This design was run with a modified .lib file in place of the original IHP SG13G2 PDK's. Gate delays, capacitances and power were changed (see the excerpt below), so these are not the results of the original IHP SG13G2. The PDK's .lef, .gds and wire RC files are unchanged.

File: src/rtl/video_timing_pkg.sv
// rtl/video_timing_pkg.sv - shared timing types for the video timing generator and receiver
package video_timing_pkg;
   localparam int H_CNT_W_DEF = 12;
   localparam int V_CNT_W_DEF = 11;

   typedef enum logic [1:0] {
      SEARCH = 2'd0,
      TRACK  = 2'd1,
      LOCKED = 2'd2
   } vt_state_t;

   typedef struct packed {
      logic [H_CNT_W_DEF-1:0] h_total;
      logic [H_CNT_W_DEF-1:0] h_active;
      logic [V_CNT_W_DEF-1:0] v_total;
      logic [V_CNT_W_DEF-1:0] v_active;
   } timing_meas_t;
endpackage

File: src/rtl/video_timing_rx_sync_edge.sv
// rtl/video_timing_rx_sync_edge.sv - pulse on the transition of a sync level into its active polarity
module sync_edge_det (
   input  logic pixel_clk,
   input  logic level,
   input  logic pol,
   output logic edge_pulse
);
   // Left unreset so the previous level tracks the line through reset and no false edge appears on release.
   logic level_q;

   always_ff @(posedge pixel_clk) begin
      level_q <= level;
   end

   assign edge_pulse = (level == pol) && (level_q != pol);
endmodule

File: src/rtl/video_timing_rx.sv
// rtl/video_timing_rx.sv - recovers sync polarity, frame geometry, pixel coordinates and lock from a video stream
module video_timing_rx
   import video_timing_pkg::*;
#(
   parameter int LOCK_FRAMES = 2,
   parameter int H_CNT_W     = H_CNT_W_DEF,
   parameter int V_CNT_W     = V_CNT_W_DEF
) (
   input  logic               pixel_clk,
   input  logic               rst_n,
   input  logic               h_sync_in,
   input  logic               v_sync_in,
   input  logic               de_in,
   output logic [10:0]        h_coord,
   output logic [9:0]         v_coord,
   output logic               pix_valid,
   output logic               h_pol_det,
   output logic               v_pol_det,
   output logic [H_CNT_W-1:0] h_total,
   output logic [H_CNT_W-1:0] h_active,
   output logic [V_CNT_W-1:0] v_total,
   output logic [V_CNT_W-1:0] v_active,
   output logic               frame_start,
   output logic               locked,
   output logic               timing_err
);
   localparam int MW = $clog2(LOCK_FRAMES + 1);

   logic h_r, v_r, de_r, de_q;
   logic de_rise, de_fall, h_edge, v_edge_raw, v_edge, timeout;
   logic pol_seen, started;
   logic [H_CNT_W-1:0] h_cnt, h_total_meas, h_active_meas;
   logic [V_CNT_W-1:0] line_cnt, de_line_cnt;
   timing_meas_t cur_meas, meas_q;
   vt_state_t state_q, state_d;
   logic [MW-1:0] match_q, match_d;
   logic locked_d, err_d;

   always_ff @(posedge pixel_clk) begin
      h_r  <= h_sync_in;
      v_r  <= v_sync_in;
      de_r <= de_in;
   end

   sync_edge_det u_h_edge (.pixel_clk(pixel_clk), .level(h_r), .pol(h_pol_det), .edge_pulse(h_edge));
   sync_edge_det u_v_edge (.pixel_clk(pixel_clk), .level(v_r), .pol(v_pol_det), .edge_pulse(v_edge_raw));

   assign de_rise = de_r & ~de_q;
   assign de_fall = ~de_r & de_q;
   // Frame boundaries only count once polarity has been learned from active video.
   assign v_edge  = v_edge_raw & pol_seen;
   assign timeout = &line_cnt;

   always_comb begin
      cur_meas.h_total  = H_CNT_W_DEF'(h_total_meas);
      cur_meas.h_active = H_CNT_W_DEF'(h_active_meas);
      cur_meas.v_total  = V_CNT_W_DEF'(line_cnt);
      cur_meas.v_active = V_CNT_W_DEF'(de_line_cnt);
   end

   always_comb begin
      state_d  = state_q;
      match_d  = match_q;
      locked_d = locked;
      err_d    = 1'b0;
      if (timeout) begin
         state_d  = SEARCH;
         match_d  = '0;
         locked_d = 1'b0;
         err_d    = locked;
      end else if (v_edge && started) begin
         case (state_q)
            SEARCH: begin
               state_d = TRACK;
               match_d = MW'(1);
            end
            TRACK: begin
               if (cur_meas == meas_q) begin
                  match_d = match_q + 1'b1;
                  if (int'(match_q) + 1 >= LOCK_FRAMES) begin
                     state_d  = LOCKED;
                     locked_d = 1'b1;
                  end
               end else begin
                  match_d = MW'(1);
               end
            end
            LOCKED: begin
               if (cur_meas != meas_q) begin
                  state_d  = TRACK;
                  match_d  = MW'(1);
                  locked_d = 1'b0;
                  err_d    = 1'b1;
               end
            end
            default: state_d = SEARCH;
         endcase
      end
   end

   always_ff @(posedge pixel_clk) begin
      if (!rst_n) begin
         de_q          <= 1'b0;
         pix_valid     <= 1'b0;
         h_coord       <= '0;
         v_coord       <= '0;
         h_pol_det     <= 1'b1;
         v_pol_det     <= 1'b1;
         pol_seen      <= 1'b0;
         started       <= 1'b0;
         h_cnt         <= '0;
         h_total_meas  <= '0;
         h_active_meas <= '0;
         line_cnt      <= '0;
         de_line_cnt   <= '0;
         meas_q        <= '0;
         state_q       <= SEARCH;
         match_q       <= '0;
         locked        <= 1'b0;
         timing_err    <= 1'b0;
         frame_start   <= 1'b0;
      end else begin
         de_q        <= de_r;
         pix_valid   <= de_r;
         state_q     <= state_d;
         match_q     <= match_d;
         locked      <= locked_d;
         timing_err  <= err_d;
         frame_start <= v_edge;

         if (de_r) begin
            h_pol_det <= ~h_r;
            v_pol_det <= ~v_r;
            pol_seen  <= 1'b1;
         end

         // One counter serves both line period (sampled at DE rise) and DE run length (sampled at DE fall).
         if (de_rise)        h_cnt <= H_CNT_W'(1);
         else if (~&h_cnt)   h_cnt <= h_cnt + 1'b1;
         if (de_rise) h_total_meas  <= h_cnt;
         if (de_fall) h_active_meas <= h_cnt;

         if (de_rise)                 h_coord <= '0;
         else if (de_r && ~&h_coord)  h_coord <= h_coord + 1'b1;

         if (v_edge)                     v_coord <= '0;
         else if (de_fall && ~&v_coord)  v_coord <= v_coord + 1'b1;

         if (v_edge) begin
            line_cnt    <= h_edge ? V_CNT_W'(1) : '0;
            de_line_cnt <= '0;
         end else begin
            if (h_edge && ~&line_cnt)      line_cnt    <= line_cnt + 1'b1;
            if (de_fall && ~&de_line_cnt)  de_line_cnt <= de_line_cnt + 1'b1;
         end

         if (timeout)      started <= 1'b0;
         else if (v_edge)  started <= 1'b1;

         if (v_edge && started && !timeout) meas_q <= cur_meas;
      end
   end

   assign h_total  = H_CNT_W'(meas_q.h_total);
   assign h_active = H_CNT_W'(meas_q.h_active);
   assign v_total  = V_CNT_W'(meas_q.v_total);
   assign v_active = V_CNT_W'(meas_q.v_active);
endmodule

File: config.mk
export PLATFORM = ihp-sg13g2
export DESIGN_NAME = video_timing_rx
export DESIGN_NICKNAME = d
export VERILOG_FILES = /design/src/rtl/video_timing_pkg.sv /design/src/rtl/video_timing_rx_sync_edge.sv /design/src/rtl/video_timing_rx.sv
export SDC_FILE = /design/constraint.sdc
export NUM_CORES = 1
export LEC_CHECK = 0
export BUFFER_PORTS_ARGS = -buffer_cell sg13g2_buf_1
export CELL_PAD_IN_SITES_DETAIL_PLACEMENT = 1
export CELL_PAD_IN_SITES_GLOBAL_PLACEMENT = 1
export CORE_AREA = 20 20 178 181
export CTS_BUF_LIST = sg13g2_buf_16
export DETAILED_ROUTE_END_ITERATION = 16
export DIE_AREA = 0 0 198 201
export LIB_FILES = /design/modified/sg13g2_stdcell_typ_1p20V_25C.lib
export PLACE_DENSITY = 0.85
export SYNTH_ARGS = -nofsm -noshare
export SYNTH_HDL_FRONTEND = slang
export SYNTH_SLANG_ARGS = --single-unit
File: constraint.sdc
create_clock -name pixel_clk -period 2.66 [get_ports pixel_clk]
set_input_delay 0.399 -clock pixel_clk [delete_from_list [all_inputs] [get_ports pixel_clk]]
set_output_delay 0.399 -clock pixel_clk [all_outputs]
set_load 0.01 [all_outputs]
File: ihp-sg13g2_excerpts/config.mk
# Excerpt of ihp-sg13g2/config.mk
# The design's config.mk overrides what is set with ?=.
export DONT_USE_CELLS += \
sg13g2_lgcp_1 \
sg13g2_sighold \
sg13g2_slgcp_1 \
sg13g2_dfrbp_2
export IO_PLACER_V ?= Metal2
export IO_PLACER_H ?= Metal3
export CORE_MARGIN ?= 17.5
export PLACE_DENSITY ?= 0.65
export MIN_ROUTING_LAYER    ?= Metal2
export MAX_ROUTING_LAYER    ?= Metal5
File: ihp-sg13g2_excerpts/tech.lef
# Excerpt of ihp-sg13g2/lef/sg13g2_tech.lef
LAYER Metal2
  TYPE ROUTING ;
  DIRECTION VERTICAL ;
  PITCH 0.48 ;
  WIDTH 0.20 ;
END Metal2
LAYER Metal3
  TYPE ROUTING ;
  DIRECTION HORIZONTAL ;
  PITCH 0.42 ;
  WIDTH 0.20 ;
END Metal3
LAYER Metal4
  TYPE ROUTING ;
  DIRECTION VERTICAL ;
  PITCH 0.48 ;
  WIDTH 0.20 ;
END Metal4
LAYER Metal5
  TYPE ROUTING ;
  DIRECTION HORIZONTAL ;
  PITCH 0.42 ;
  WIDTH 0.20 ;
END Metal5
# Excerpt of ihp-sg13g2/lef/sg13g2_stdcell.lef
SITE CoreSite
  CLASS CORE ;
  SIZE 0.48 BY 3.78 ;
END CoreSite
File: ihp-sg13g2_excerpts/setRC.tcl
# Excerpt of ihp-sg13g2/setRC.tcl
# kohm/um and pF/um, for estimates until the routed wires are extracted.
set_layer_rc -layer Metal2 -resistance 2.53519E-03 -capacitance 1.69121E-04
set_layer_rc -layer Metal3 -resistance 1.54329E-03 -capacitance 1.82832E-04
set_layer_rc -layer Metal4 -resistance 6.31424E-04 -capacitance 1.66454E-04
set_layer_rc -layer Metal5 -resistance 6.84051E-04 -capacitance 8.57431E-05
set_wire_rc -signal -resistance 2.07259E-03 -capacitance 1.73072E-04
set_wire_rc -clock -resistance 2.48603E-03 -capacitance 1.44812E-04
File: ihp-sg13g2_excerpts/modified/cells.lib
/* modified .lib: these are not the original PDK's values */
/* An excerpt, not the whole library; the values are the modified ones that the flow read. It holds,
   for a selection of cell families, the type with the most total area after synthesis of the first
   run. It also covers part of the worst setup path after synthesis of the first run. Some of that
   path's arcs have their delay table, with only the index points near the path's slews and loads.
   Where several tables fit an arc's edges, the slowest sets its delay; tables that set no delay on
   this path are left out. The other tables are samples, cut to their first index points. Everything
   else is left out. */
/* /design/modified/sg13g2_stdcell_typ_1p20V_25C.lib (modified) */
library (sg13g2_stdcell_typ_1p20V_25C) {
  delay_model : table_lookup;
  capacitive_load_unit (1,pf);
  leakage_power_unit : "1pW";
  time_unit : "1ns";
  voltage_unit : "1V";
  input_threshold_pct_fall : 50;
  input_threshold_pct_rise : 50;
  nom_voltage : 1.2;
  output_threshold_pct_fall : 50;
  output_threshold_pct_rise : 50;
  slew_lower_threshold_pct_fall : 20;
  slew_lower_threshold_pct_rise : 20;
  slew_upper_threshold_pct_fall : 80;
  slew_upper_threshold_pct_rise : 80;
  power_lut_template (POWER_7x7ds1) {
    variable_1 : input_transition_time;
    variable_2 : total_output_net_capacitance;
  }
  lu_table_template (TIMING_DELAY_7x7ds1) {
    variable_1 : input_net_transition;
    variable_2 : total_output_net_capacitance;
  }
  power_lut_template (passive_POWER_7x1ds1) {
    variable_1 : input_transition_time;
  }
  cell (sg13g2_a21oi_1) {
    area : 9.072;
    cell_leakage_power : 137.372;
    pin (Y) {
      direction : "output";
      function : "!((A1*A2)+B1)";
      max_capacitance : 0.3;
      timing () {
        related_pin : "A1";
        timing_sense : negative_unate;
        timing_type : combinational;
        cell_rise (TIMING_DELAY_7x7ds1) {
          index_1 ("0.0186, 0.0966");
          index_2 ("0.001, 0.0234, 0.039");
          values ( \
            "0.0351826, 0.134027, 0.201552", \
            "0.0544859, 0.158371, 0.226214" \
          );
        }
      }
    }
    pin (A1) {
      direction : "input";
      capacitance : 0.00268239;
    }
    pin (A2) {
      direction : "input";
      capacitance : 0.00271405;
    }
    pin (B1) {
      direction : "input";
      capacitance : 0.00256168;
    }
  }
  cell (sg13g2_and2_1) {
    area : 9.072;
    cell_leakage_power : 247.698;
    pin (X) {
      direction : "output";
      function : "(A*B)";
      max_capacitance : 0.3;
      timing () {
        related_pin : "B";
        timing_sense : positive_unate;
        timing_type : combinational;
        cell_rise (TIMING_DELAY_7x7ds1) {
          index_1 ("0.0186, 0.0966");
          index_2 ("0.001, 0.0234");
          values ( \
            "0.0758249, 0.149486", \
            "0.108907, 0.183413" \
          );
        }
      }
    }
    pin (A) {
      direction : "input";
      capacitance : 0.00284767;
    }
    pin (B) {
      direction : "input";
      capacitance : 0.00284045;
    }
  }
  cell (sg13g2_buf_1) {
    area : 7.2576;
    cell_leakage_power : 167.682;
    pin (X) {
      direction : "output";
      function : "A";
      max_capacitance : 0.3;
    }
    pin (A) {
      direction : "input";
      capacitance : 0.00271607;
    }
  }
  cell (sg13g2_buf_8) {
    area : 23.5872;
    pin (X) {
      direction : "output";
      function : "A";
      max_capacitance : 2.4;
      timing () {
        related_pin : "A";
        timing_sense : positive_unate;
        timing_type : combinational;
        cell_fall (TIMING_DELAY_7x7ds1) {
          index_1 ("0.0186, 0.0966");
          index_2 ("0.001, 0.1872, 0.312");
          values ( \
            "0.0523239, 0.106725, 0.136371", \
            "0.0831643, 0.138569, 0.168265" \
          );
        }
      }
    }
    pin (A) {
      direction : "input";
      capacitance : 0.0102789;
    }
  }
  cell (sg13g2_dfrbpq_1) {
    area : 48.9888;
    cell_leakage_power : 975.086;
    pin (Q) {
      direction : "output";
      function : "IQ";
      max_capacitance : 0.3;
      timing () {
        related_pin : "CLK";
        timing_sense : non_unate;
        timing_type : rising_edge;
        cell_fall (TIMING_DELAY_7x7ds1) {
          index_1 ("0.0186, 0.0966");
          index_2 ("0.001, 0.0234");
          values ( \
            "0.120342, 0.163112", \
            "0.149677, 0.192545" \
          );
        }
      }
    }
    pin (CLK) {
      direction : "input";
      capacitance : 0.00238192;
      internal_power () {
        rise_power (passive_POWER_7x1ds1) {
          index_1 ("0.0186, 0.0966");
          values ( \
            "0.00695948, 0.00671611" \
          );
        }
      }
    }
    pin (D) {
      direction : "input";
      capacitance : 0.00122087;
    }
    pin (RESET_B) {
      direction : "input";
      capacitance : 0.00437453;
    }
    ff (IQ,IQN) {
      clear : "RESET_B'";
      clocked_on : "CLK";
      next_state : "D";
    }
  }
  cell (sg13g2_inv_1) {
    area : 5.4432;
    cell_leakage_power : 78.754;
    pin (Y) {
      direction : "output";
      function : "!(A)";
      max_capacitance : 0.3;
      timing () {
        related_pin : "A";
        timing_sense : negative_unate;
        timing_type : combinational;
        cell_rise (TIMING_DELAY_7x7ds1) {
          index_1 ("0.0186, 0.0966");
          index_2 ("0.001, 0.0234, 0.039");
          values ( \
            "0.0137783, 0.0568809, 0.0858518", \
            "0.0266884, 0.0853439, 0.115469" \
          );
        }
      }
    }
    pin (A) {
      direction : "input";
      capacitance : 0.0025807;
    }
  }
  cell (sg13g2_mux2_1) {
    area : 18.144;
    cell_leakage_power : 322.704;
    pin (X) {
      direction : "output";
      function : "(!S*A0)+(S*A1)";
      max_capacitance : 0.3;
      timing () {
        related_pin : "S";
        timing_sense : negative_unate;
        timing_type : combinational;
        when : "(A0 * !A1)";
        cell_rise (TIMING_DELAY_7x7ds1) {
          index_1 ("0.0186, 0.0966, 0.174");
          index_2 ("0.001, 0.0234");
          values ( \
            "0.119029, 0.190348", \
            "0.153329, 0.224755", \
            "0.17466, 0.24606" \
          );
        }
      }
      internal_power () {
        related_pin : "S";
        rise_power (POWER_7x7ds1) {
          index_1 ("0.0186, 0.0966");
          index_2 ("0.001, 0.0234, 0.039");
          values ( \
            "0.00998445, 0.0104031, 0.0104334", \
            "0.00988397, 0.0102814, 0.0103456" \
          );
        }
      }
    }
    pin (A0) {
      direction : "input";
      capacitance : 0.00328105;
    }
    pin (A1) {
      direction : "input";
      capacitance : 0.00340384;
    }
    pin (S) {
      direction : "input";
      capacitance : 0.00595937;
    }
  }
  cell (sg13g2_nand3_1) {
    area : 9.072;
    pin (Y) {
      direction : "output";
      function : "!(A*B*C)";
      max_capacitance : 0.3;
      timing () {
        related_pin : "C";
        timing_sense : negative_unate;
        timing_type : combinational;
        cell_fall (TIMING_DELAY_7x7ds1) {
          index_1 ("0.0186, 0.0966, 0.174");
          index_2 ("0.001, 0.0234, 0.039");
          values ( \
            "0.0714389, 0.240641, 0.356804", \
            "0.103616, 0.279704, 0.396489", \
            "0.124861, 0.312729, 0.431052" \
          );
        }
      }
    }
    pin (A) {
      direction : "input";
      capacitance : 0.00239021;
    }
    pin (B) {
      direction : "input";
      capacitance : 0.00249788;
    }
    pin (C) {
      direction : "input";
      capacitance : 0.00247271;
    }
  }
  cell (sg13g2_nand4_1) {
    area : 10.8864;
    cell_leakage_power : 87.9089;
    pin (Y) {
      direction : "output";
      function : "!(A*B*C*D)";
      max_capacitance : 0.3;
    }
    pin (A) {
      direction : "input";
      capacitance : 0.00238295;
    }
    pin (B) {
      direction : "input";
      capacitance : 0.00249858;
    }
    pin (C) {
      direction : "input";
      capacitance : 0.00251413;
    }
    pin (D) {
      direction : "input";
      capacitance : 0.00248945;
    }
  }
  cell (sg13g2_nor2_1) {
    area : 7.2576;
    cell_leakage_power : 96.1913;
    pin (Y) {
      direction : "output";
      function : "!(A+B)";
      max_capacitance : 0.3;
      timing () {
        related_pin : "A";
        timing_sense : negative_unate;
        timing_type : combinational;
        cell_rise (TIMING_DELAY_7x7ds1) {
          index_1 ("0.0186, 0.0966");
          index_2 ("0.001, 0.0234");
          values ( \
            "0.0272661, 0.112396", \
            "0.0426469, 0.132626" \
          );
        }
      }
    }
    pin (A) {
      direction : "input";
      capacitance : 0.00386166;
    }
    pin (B) {
      direction : "input";
      capacitance : 0.00370721;
    }
  }
  cell (sg13g2_o21ai_1) {
    area : 9.072;
    cell_leakage_power : 127.906;
    pin (Y) {
      direction : "output";
      function : "!((A1+A2)*B1)";
      max_capacitance : 0.3;
      timing () {
        related_pin : "A2";
        timing_sense : negative_unate;
        timing_type : combinational;
        cell_rise (TIMING_DELAY_7x7ds1) {
          index_1 ("0.0186, 0.0966, 0.174");
          index_2 ("0.001, 0.0234, 0.039");
          values ( \
            "0.0631625, 0.233673, 0.349635", \
            "0.0949292, 0.272151, 0.388493", \
            "0.117225, 0.309739, 0.426554" \
          );
        }
      }
    }
    pin (A1) {
      direction : "input";
      capacitance : 0.00296696;
    }
    pin (A2) {
      direction : "input";
      capacitance : 0.00293973;
    }
    pin (B1) {
      direction : "input";
      capacitance : 0.00282447;
    }
  }
  cell (sg13g2_or2_1) {
    area : 9.072;
    cell_leakage_power : 148.215;
    pin (X) {
      direction : "output";
      function : "(A+B)";
      max_capacitance : 0.3;
      timing () {
        related_pin : "B";
        timing_sense : positive_unate;
        timing_type : combinational;
        cell_fall (TIMING_DELAY_7x7ds1) {
          index_1 ("0.0186, 0.0966");
          index_2 ("0.001, 0.0234");
          values ( \
            "0.073974, 0.129684", \
            "0.10146, 0.157914" \
          );
        }
      }
    }
    pin (A) {
      direction : "input";
      capacitance : 0.00237;
    }
    pin (B) {
      direction : "input";
      capacitance : 0.00220524;
    }
  }
  cell (sg13g2_tiehi) {
    area : 7.2576;
    cell_leakage_power : 86.5185;
    pin (L_HI) {
      direction : "output";
      function : "1";
    }
  }
  cell (sg13g2_xnor2_1) {
    area : 14.5152;
    cell_leakage_power : 329.156;
    pin (Y) {
      direction : "output";
      function : "!(A^B)";
      max_capacitance : 0.3;
      timing () {
        related_pin : "A";
        timing_sense : non_unate;
        timing_type : combinational;
        cell_rise (TIMING_DELAY_7x7ds1) {
          index_1 ("0.0186, 0.0966, 0.174");
          index_2 ("0.001, 0.0234, 0.039");
          values ( \
            "0.0478686, 0.164045, 0.243185", \
            "0.0721053, 0.192353, 0.271814", \
            "0.0871615, 0.216803, 0.29695" \
          );
        }
      }
      internal_power () {
        related_pin : "B";
        rise_power (POWER_7x7ds1) {
          index_1 ("0.0186, 0.0966, 0.174");
          index_2 ("0.001, 0.0234, 0.039");
          values ( \
            "0.00787511, 0.00784238, 0.00766372", \
            "0.0075413, 0.00769737, 0.00765944", \
            "0.00754682, 0.00771117, 0.00765673" \
          );
        }
      }
    }
    pin (A) {
      direction : "input";
      capacitance : 0.00663371;
    }
    pin (B) {
      direction : "input";
      capacitance : 0.00600421;
    }
  }
}
# results with the modified .lib
## The excerpt's cells in the synthesized netlist of the first run

Cells by type:

| cell | count | total area (sq um) |
|---|---|---|
| dfrbpq_1 | 142 | 6956.4 |
| mux2_1 | 62 | 1124.9 |
| xnor2_1 | 71 | 1030.6 |
| and2_1 | 72 | 653.2 |
| nor2_1 | 65 | 471.7 |
| nand4_1 | 22 | 239.5 |
| a21oi_1 | 20 | 181.4 |
| buf_1 | 25 | 181.4 |
| nand3_1 | 17 | 154.2 |
| o21ai_1 | 17 | 154.2 |
| inv_1 | 23 | 125.2 |
| buf_8 | 5 | 117.9 |
| or2_1 | 2 | 18.1 |
| tiehi | 1 | 7.3 |
| types not in the excerpt (18) | 113 | 1368.0 |
| all cells | 657 | 12784.2 |

## Slew, load and delay along the worst setup path after synthesis of the first run

OpenSTA, ideal clock, no wires.

| start of the path | value |
|---|---|
| kind | register -> register |
| launch clock arrival | 0.0000 ns |

Arc by arc:

| cell | pins | edge in and out | input transition (ns) | load (pF) | cell delay (ns) |
|---|---|---|---|---|---|
| dfrbpq_1 | CLK -> Q | rise -> fall | 0.0000 | 0.0170 | 0.1439 |
| nand2b_1 | A_N -> Y | fall -> fall | 0.0471 | 0.0028 | 0.1025 |
| o21ai_1 | A2 -> Y | fall -> rise | 0.0411 | 0.0080 | 0.1264 |
| nand3_1 | C -> Y | rise -> fall | 0.1264 | 0.0042 | 0.1380 |
| buf_4 | A -> X | fall -> fall | 0.0841 | 0.0292 | 0.0943 |
| or2_1 | B -> X | fall -> fall | 0.0322 | 0.0101 | 0.1014 |
| buf_8 | A -> X | fall -> fall | 0.0418 | 0.1158 | 0.0952 |
| buf_16 | A -> X | fall -> fall | 0.0486 | 0.0590 | 0.0729 |
| mux2_1 | S -> X | fall -> rise | 0.0231 | 0.0029 | 0.1271 |
| and2_1 | B -> X | rise -> rise | 0.0346 | 0.0012 | 0.0833 |

| end of the path | value |
|---|---|
| arrival time | 1.0851 ns |
| required time | 2.5688 ns |
| slack | 1.4837 ns |

# results with the modified .lib
==> results of run 1 <==
Yosys cell counts:
library cell  number
a21o_1             3
a21oi_1           20
a221oi_1           1
a22oi_1            1
and2_1            72
and3_1             9
and4_1             6
buf_1             25
buf_16             4
buf_2              1
buf_4              1
buf_8              5
dfrbpq_1         142
inv_1             23
mux2_1            62
mux2_2             6
nand2_1           27
nand2b_1           4
nand3_1           17
nand3b_1           3
nand4_1           22
nor2_1            65
nor2b_1            9
nor3_1            18
nor3_2             1
nor4_1             8
o21ai_1           17
or2_1              2
or3_2              1
tiehi              1
xnor2_1           71
xor2_1            10
power groups by stage:
stage | Combinational [mW] | Sequential [mW] | Clock [mW]
after floorplan | 0.0894 | 1.86 | 0
after global placement | 0.112 | 1.86 | 0
after detailed placement | 0.116 | 1.86 | 0
after CTS | 0.117 | 1.85 | 4.08
after global routing | 0.140 | 1.85 | 4.19
final | 0.124 | 1.85 | 4.07
metrics by stage:
step	util (%)	std cells	hold WS (ps)	area (um^2)	worst slack, ps
5_1_grt	67.2	933	194	16400	661
4_1_cts	67.2	933	186	16400	798
6_report	67.2	933	185	16400	775
3_3_place_gp	57.7	870	168	14100	972
2_1_floorplan	-	798	161	13800	1480
3_5_place_dp	57.7	870	183	14100	809
critical path: stages, from the launching register on:
cell	delay (ps)
dfrbpq_1	150
nand2b_1	130
o21ai_1	170
nand3_1	380
or2_1	270
buf_1	150
buf_1	130
buf_1	140
mux2_1	170
and2_1	90
worst paths after layout:
| kind | start | endpoint | slack [ps] | depth (start not counted) |
|---|---|---|---|---|
| min | v_r | u_v_edge.level_q | 190 | 0 |
| max reg2reg | v_pol_det | h_active[9] | 770 | 9 |
| max | v_pol_det | h_active[9] | 770 | 9 |
| min reg2reg | v_r | u_v_edge.level_q | 190 | 0 |
cells by family after synthesis:
family / synth area share, %
flip-flops: 54.4
multiplexers: 9.74
AO/OA/AOI/OAI: 3.12
other: 0.0568
XOR/XNOR: 9.20
AND/OR/NAND/NOR: 18.5
buffers and inverters: 4.92
cells in the final DEF, fill, tap and decap left out, types with 8 or more instances in the layout:
cell type	instances
dfrbpq_1	142
tiehi	142
buf_1	108
and2_1	72
xnor2_1	71
nor2_1	65
mux2_1	62
buf_16	49
inv_1	37
nand2_1	27
nand4_1	22
a21oi_1	20
nor3_1	18
o21ai_1	17
nand3_1	17
xor2_1	10
nor2b_1	9
and3_1	9
nor4_1	8
cell type report:
type,count,area share [%]
clock inverter,14,0.465
multi-input combinational,455,31.7
sequential,142,42.5
timing repair buffer,108,4.78
tie,142,6.29
clock buffer,49,13.6
inverter,23,0.764
flip-flops by register name, indices dropped and copies added, names as in the netlist, 2 cells and up:
signal         count
v_coord           10
v_total           11
v_active          11
de_line_cnt       11
h_active          12
state_q            2
h_cnt             12
h_total_meas      12
line_cnt          11
match_q            2
h_active_meas     12
h_coord           11
h_total           12
layer usage:
layer	vias up	GRT usage [%]	routed length, um
Metal1	2718	-	-
Metal2	2506	26.7	16200
Metal3	116	13.2	10800
Metal4	0	0.353	866
Metal5	-	0	0
==> run summary, run 1 <==
• **hold crit path type** flip-flop to flip-flop
• **failing checks** fanout limit
• **proportion of power drawn by combinational gates** 2.0%
• **internal power** 4.93 mW
• **detailed-route vias per instance** 5.72
• **# setup viols final** 0
• **routed wirelength normalized by instance count** 29.8 um
• **remaining max-slew budget at the tightest pin** 78.7%
• **worst supply voltage drop on vdd** 3.32 mV
• **effective utilization at floorplan** 52.4%
• **RSZ-0062 raised after global routing** false
• **Gate Count Post-Synth** 657
• **Die Outline Area** 39,800 um^2
• **vias** 5,340
• **Cell Pwr Density** 369 nW/um^2
• **# H-tree levels** 5
• **switching power as a share of total power** 18.4%
• **initial antenna violation count** 0
• **worst setup skew after layout** 7.98 ps
• **number of top-level pins** 78
• **net count reported at finish** 926
• **post-synthesis cell area** 12,800 um^2
• **global router's overall resource usage** 9.62%
• **maximum number of pins on one net before global-route repair** 17
• **Sw Pwr** 1.12 mW
• **overall die height** 201 um
• **max-cap violations** 0
• **area share of the leading cell type in the synthesized netlist** 54.4%
• **maximum net fanout on the critical path** 7
• **Worst-Margin Slew** 535 ps
• **DRT Pass-1 Iters** 4
• **post-layout power** 6.05 mW
• **capturing element type of the critical path** flip-flop
• **Setup crit start kind** flip-flop
• **tap cell instance count** 0
• **deepest clock path buffer count** 3
• **clock transition at the register clock pins on the worst setup and hold paths after CTS** 20 ps
• **final period demand of the worst path** 1890 ps
• **latest clock arrival within the worst-skew pair** 250 ps
• **CTS tree** done
• **count of pins over their slew limit** 0
• **share of final-layout standard cells stronger than drive strength 1** 6.11%
• **multi-input gate area in the final layout** 5190 um^2
• **part of the Yosys area used for sequential elements** 54.4%
• **worst endpoint data arrival time** 2040 ps
• **pins over their fanout limit** 1
• **number of hold-slack violations in the final timing report** 0
• **type of the setup path with the least slack** flip-flop to flip-flop
• **wire length of the first global-routing pass** 43.0 mm
• **clock tree root buffer cell** buf_16
• **Row Count** 41
• **filler cell count** 1,467
• **Sink Count** 142
• **setup fix buffers added after clock tree synthesis** 0
• **outcome** complete, but fails checks
• **number of global-route vias before repair** 5,744
• **post-detailed-routing wire length** 27.8 mm
• **final setup TNS** 0 ps
• **detailed-route DRC error count** 0
• **final antenna diode count** 0
• **share of power burned in the clock network** 67.3%
• **Seq pwr share** 30.6%
• **routability congestion estimate** 0.496
• **TritonCTS buffer count** 49
• **largest cells by area after synthesis** dfrbpq_1 (54%), mux2_1 (8.8%), xnor2_1 (8.1%), and2_1 (5.1%), nor2_1 (3.7%)
• **flop and latch count out of synthesis** 142
• **leakage** 788 nW
• **relative area change from synthesis to final layout** 28.2%
• **horizontal die dimension** 198 um
• **number of warnings printed during yosys synthesis** 1
• **largest area contributor in the netlist** dfrbpq_1
• **number of buffers inserted by port buffering** 77
• **maximum operating frequency** 530 MHz
• **Distinct cells, synth** 32
• **placeable core region** 24,400 um^2
• **cts repair resizes** 0
• **number of antenna-violating nets in the routed design** 0
• **Avg Synthesized Cell Area** 19.5 um^2
• **hold-fix buffers at CTS** 0
• **number of DRC markers in iteration 0** 266
• **global-route congestion overflow total** 0
• **post-route fraction of the period consumed by the critical path** 70.9%
• **Sequential Area** 6960 um^2
• **critical path required time** 2810 ps
• **DP Wirelength** 19.0 mm
Note: power is estimated with default switching activity, not from simulation.
==> run 2, diff against run 1 <==
--- a/config.mk
+++ b/config.mk
@@ -8,12 +8,12 @@
 export BUFFER_PORTS_ARGS = -buffer_cell sg13g2_buf_1
 export CELL_PAD_IN_SITES_DETAIL_PLACEMENT = 1
 export CELL_PAD_IN_SITES_GLOBAL_PLACEMENT = 1
-export CORE_AREA = 20 20 178 181
+export CORE_AREA = 20 20 185 188
 export CTS_BUF_LIST = sg13g2_buf_16
 export DETAILED_ROUTE_END_ITERATION = 16
-export DIE_AREA = 0 0 198 201
+export DIE_AREA = 0 0 205 208
 export LIB_FILES = /design/modified/sg13g2_stdcell_typ_1p20V_25C.lib
-export PLACE_DENSITY = 0.85
+export PLACE_DENSITY = 0.79
 export SYNTH_ARGS = -nofsm -noshare
 export SYNTH_HDL_FRONTEND = slang
 export SYNTH_SLANG_ARGS = --single-unit
==> constraint.sdc (replaced) <==
create_clock -name pixel_clk -period 1.9 [get_ports pixel_clk]
set_input_delay 0.285 -clock pixel_clk [delete_from_list [all_inputs] [get_ports pixel_clk]]
set_output_delay 0.285 -clock pixel_clk [all_outputs]
set_load 0.01 [all_outputs]
# results with the modified .lib
==> run summary, run 2 (synthesized netlist as in run 1, its figures left out) <==
• **outcome** complete, but fails checks
• **tap cell instance count** 0, unchanged
• **Worst-Margin Slew** 463 ps, -71.7 ps
• **Setup crit start kind** flip-flop
• **number of DRC markers in iteration 0** 312, +17%
• **RSZ-0062 raised after global routing** false
• **placeable core region** 26,800 um^2, +9.7%
• **CTS tree** done
• **Sequential Area** 6960 um^2, unchanged
• **TritonCTS buffer count** 49, unchanged
• **worst supply voltage drop on vdd** 7.60 mV, +130%
• **capturing element type of the critical path** flip-flop
• **clock tree root buffer cell** buf_16
• **area of placed instances** 14,100 um^2, +0.36%
• **setup fix buffers added after clock tree synthesis** 0, unchanged
• **# H-tree levels** 5, unchanged
• **hold crit path type** input pin to flip-flop
• **Die Outline Area** 42,600 um^2, +7.1%
• **number of buffers inserted by port buffering** 77, unchanged
• **finished layout cell area** 16,400 um^2, +0.31%
• **deepest clock path buffer count** 3, unchanged
• **final period demand of the worst path** 1630 ps, -252 ps
• **DP Wirelength** 18.9 mm, -0.45%
• **relative area change from synthesis to final layout** 28.6%
• **number of global-route vias before repair** 5,650, -1.6%
• **worst endpoint data arrival time** 1790 ps, -250 ps
• **effective utilization at floorplan** 47.8%, -4.6 points
• **Cell Pwr Density** 514 nW/um^2, +39%
• **detailed-route vias per instance** 5.45, -4.8%
• **initial antenna violation count** 0, unchanged
• **post-route fraction of the period consumed by the critical path** 86.0%, +15 points
• **maximum net fanout on the critical path** 7, unchanged
• **Row Count** 43, +4.9%
• **maximum number of pins on one net before global-route repair** 17, unchanged
• **net count reported at finish** 932, +0.65%
• **filler cell count** 1,630, +11%
• **max-cap violations** 0, unchanged
• **remaining max-slew budget at the tightest pin** 81.5%, +2.9 points
• **most frequent cells in the layout** dfrbpq_1 (142), tiehi (142), buf_1 (110)
• **routability congestion estimate** 0.505, +1.8%
• **number of hold-slack violations in the final timing report** 0, unchanged
• **post-detailed-routing wire length** 25.4 mm, -8.7%
• **leakage** 1020 nW, +29%
• **vias** 5,118, -4.2%
• **DRT Pass-1 Iters** 4, unchanged
• **overall die height** 208 um, +3.5%
• **maximum operating frequency** 612 MHz, +15%
• **global router's overall resource usage** 8.24%, -1.4 points
• **final setup TNS** 0 ps, unchanged
• **Sink Count** 142, unchanged
• **hold-fix buffers at CTS** 0, unchanged
• **horizontal die dimension** 205 um, +3.5%
• **latest clock arrival within the worst-skew pair** 250 ps, about the same
• **pins over their fanout limit** 1, unchanged
• **worst setup skew after layout** 8.99 ps, +1.01 ps
• **number of antenna-violating nets in the routed design** 0, unchanged
• **type of the setup path with the least slack** flip-flop to flip-flop
• **cts repair resizes** 0, unchanged
• **clock transition at the register clock pins on the worst setup and hold paths after CTS** 20 ps, about the same
• **final antenna diode count** 0, unchanged
• **multi-input gate area in the final layout** 5190 um^2, unchanged
• **failing checks** fanout limit
• **critical path required time** 2050 ps, -760 ps
• **# setup viols final** 0, unchanged
• **wire length of the first global-routing pass** 40.0 mm, -6.9%
• **number of top-level pins** 78, unchanged
• **detailed-route DRC error count** 0, unchanged
• **share of final-layout standard cells stronger than drive strength 1** 6.50%, +0.39 points
• **count of pins over their slew limit** 0, unchanged
• **routed wirelength normalized by instance count** 27.0 um, -9.3%
• **final-layout worst hold slack** 109 ps, -76.3 ps
• **global-route congestion overflow total** 0, unchanged
[run 2: cell types whose count changed in the layout (fill, tap and decap cells not counted), sizes merged]
cell  change
buf       +6
[run 2: path summary, 6_finish.rpt]
path	from	to	slack (ps)	cells past startpoint
setup / recovery	line_cnt[4]	h_active[6]	270	7
hold / removal	de_in	de_r	110	1
setup reg to reg	line_cnt[4]	h_active[6]	270	7
hold reg to reg	h_r	u_h_edge.level_q	180	0
[run 2: metrics by stage]
step                      utilization (%)  worst slack (ps)  cells  total power [mW]
after global routing                 61.4               168    939              8.65
final                                61.4               266    939              8.45
after CTS                            61.4               286    939              8.47
after floorplan                         -               724    798              2.73
after detailed placement             52.8               329    876              2.77
after global placement               52.8               447    876              2.77
[run 2: area by class of cell]
type                            count  area share, %
Timing Repair Buffer              114           5.08
Clock inverter                     14          0.464
Sequential cell                   142           42.3
Multi-Input combinational cell    455           31.6
Inverter                           23          0.762
Tie cell                          142           6.27
Clock buffer                       49           13.5
[run 2: worst max-delay path, cell delays in order, from the launching register on]
cell and delay (ps):
dfrbpq_1 190, nand4_1 350, nor3_2 160, or2_1 180, buf_2 150, buf_1 190, mux2_1 220, and2_1 100
[run 2: routing by layer]
metal	track usage [%]	wire length, um	vias up
Metal3	12.0	10400	74
Metal5	0	0	-
Metal4	0.243	665	0
Metal1	-	-	2731
Metal2	22.0	14400	2313
[run 2: where the power goes]
part,total [mW],internal (mW),switching [mW]
sequential,2.59,2.57,0.0191
combinational,0.176,0.0522,0.123
clock,5.68,4.28,1.40
total,8.45,6.91,1.55
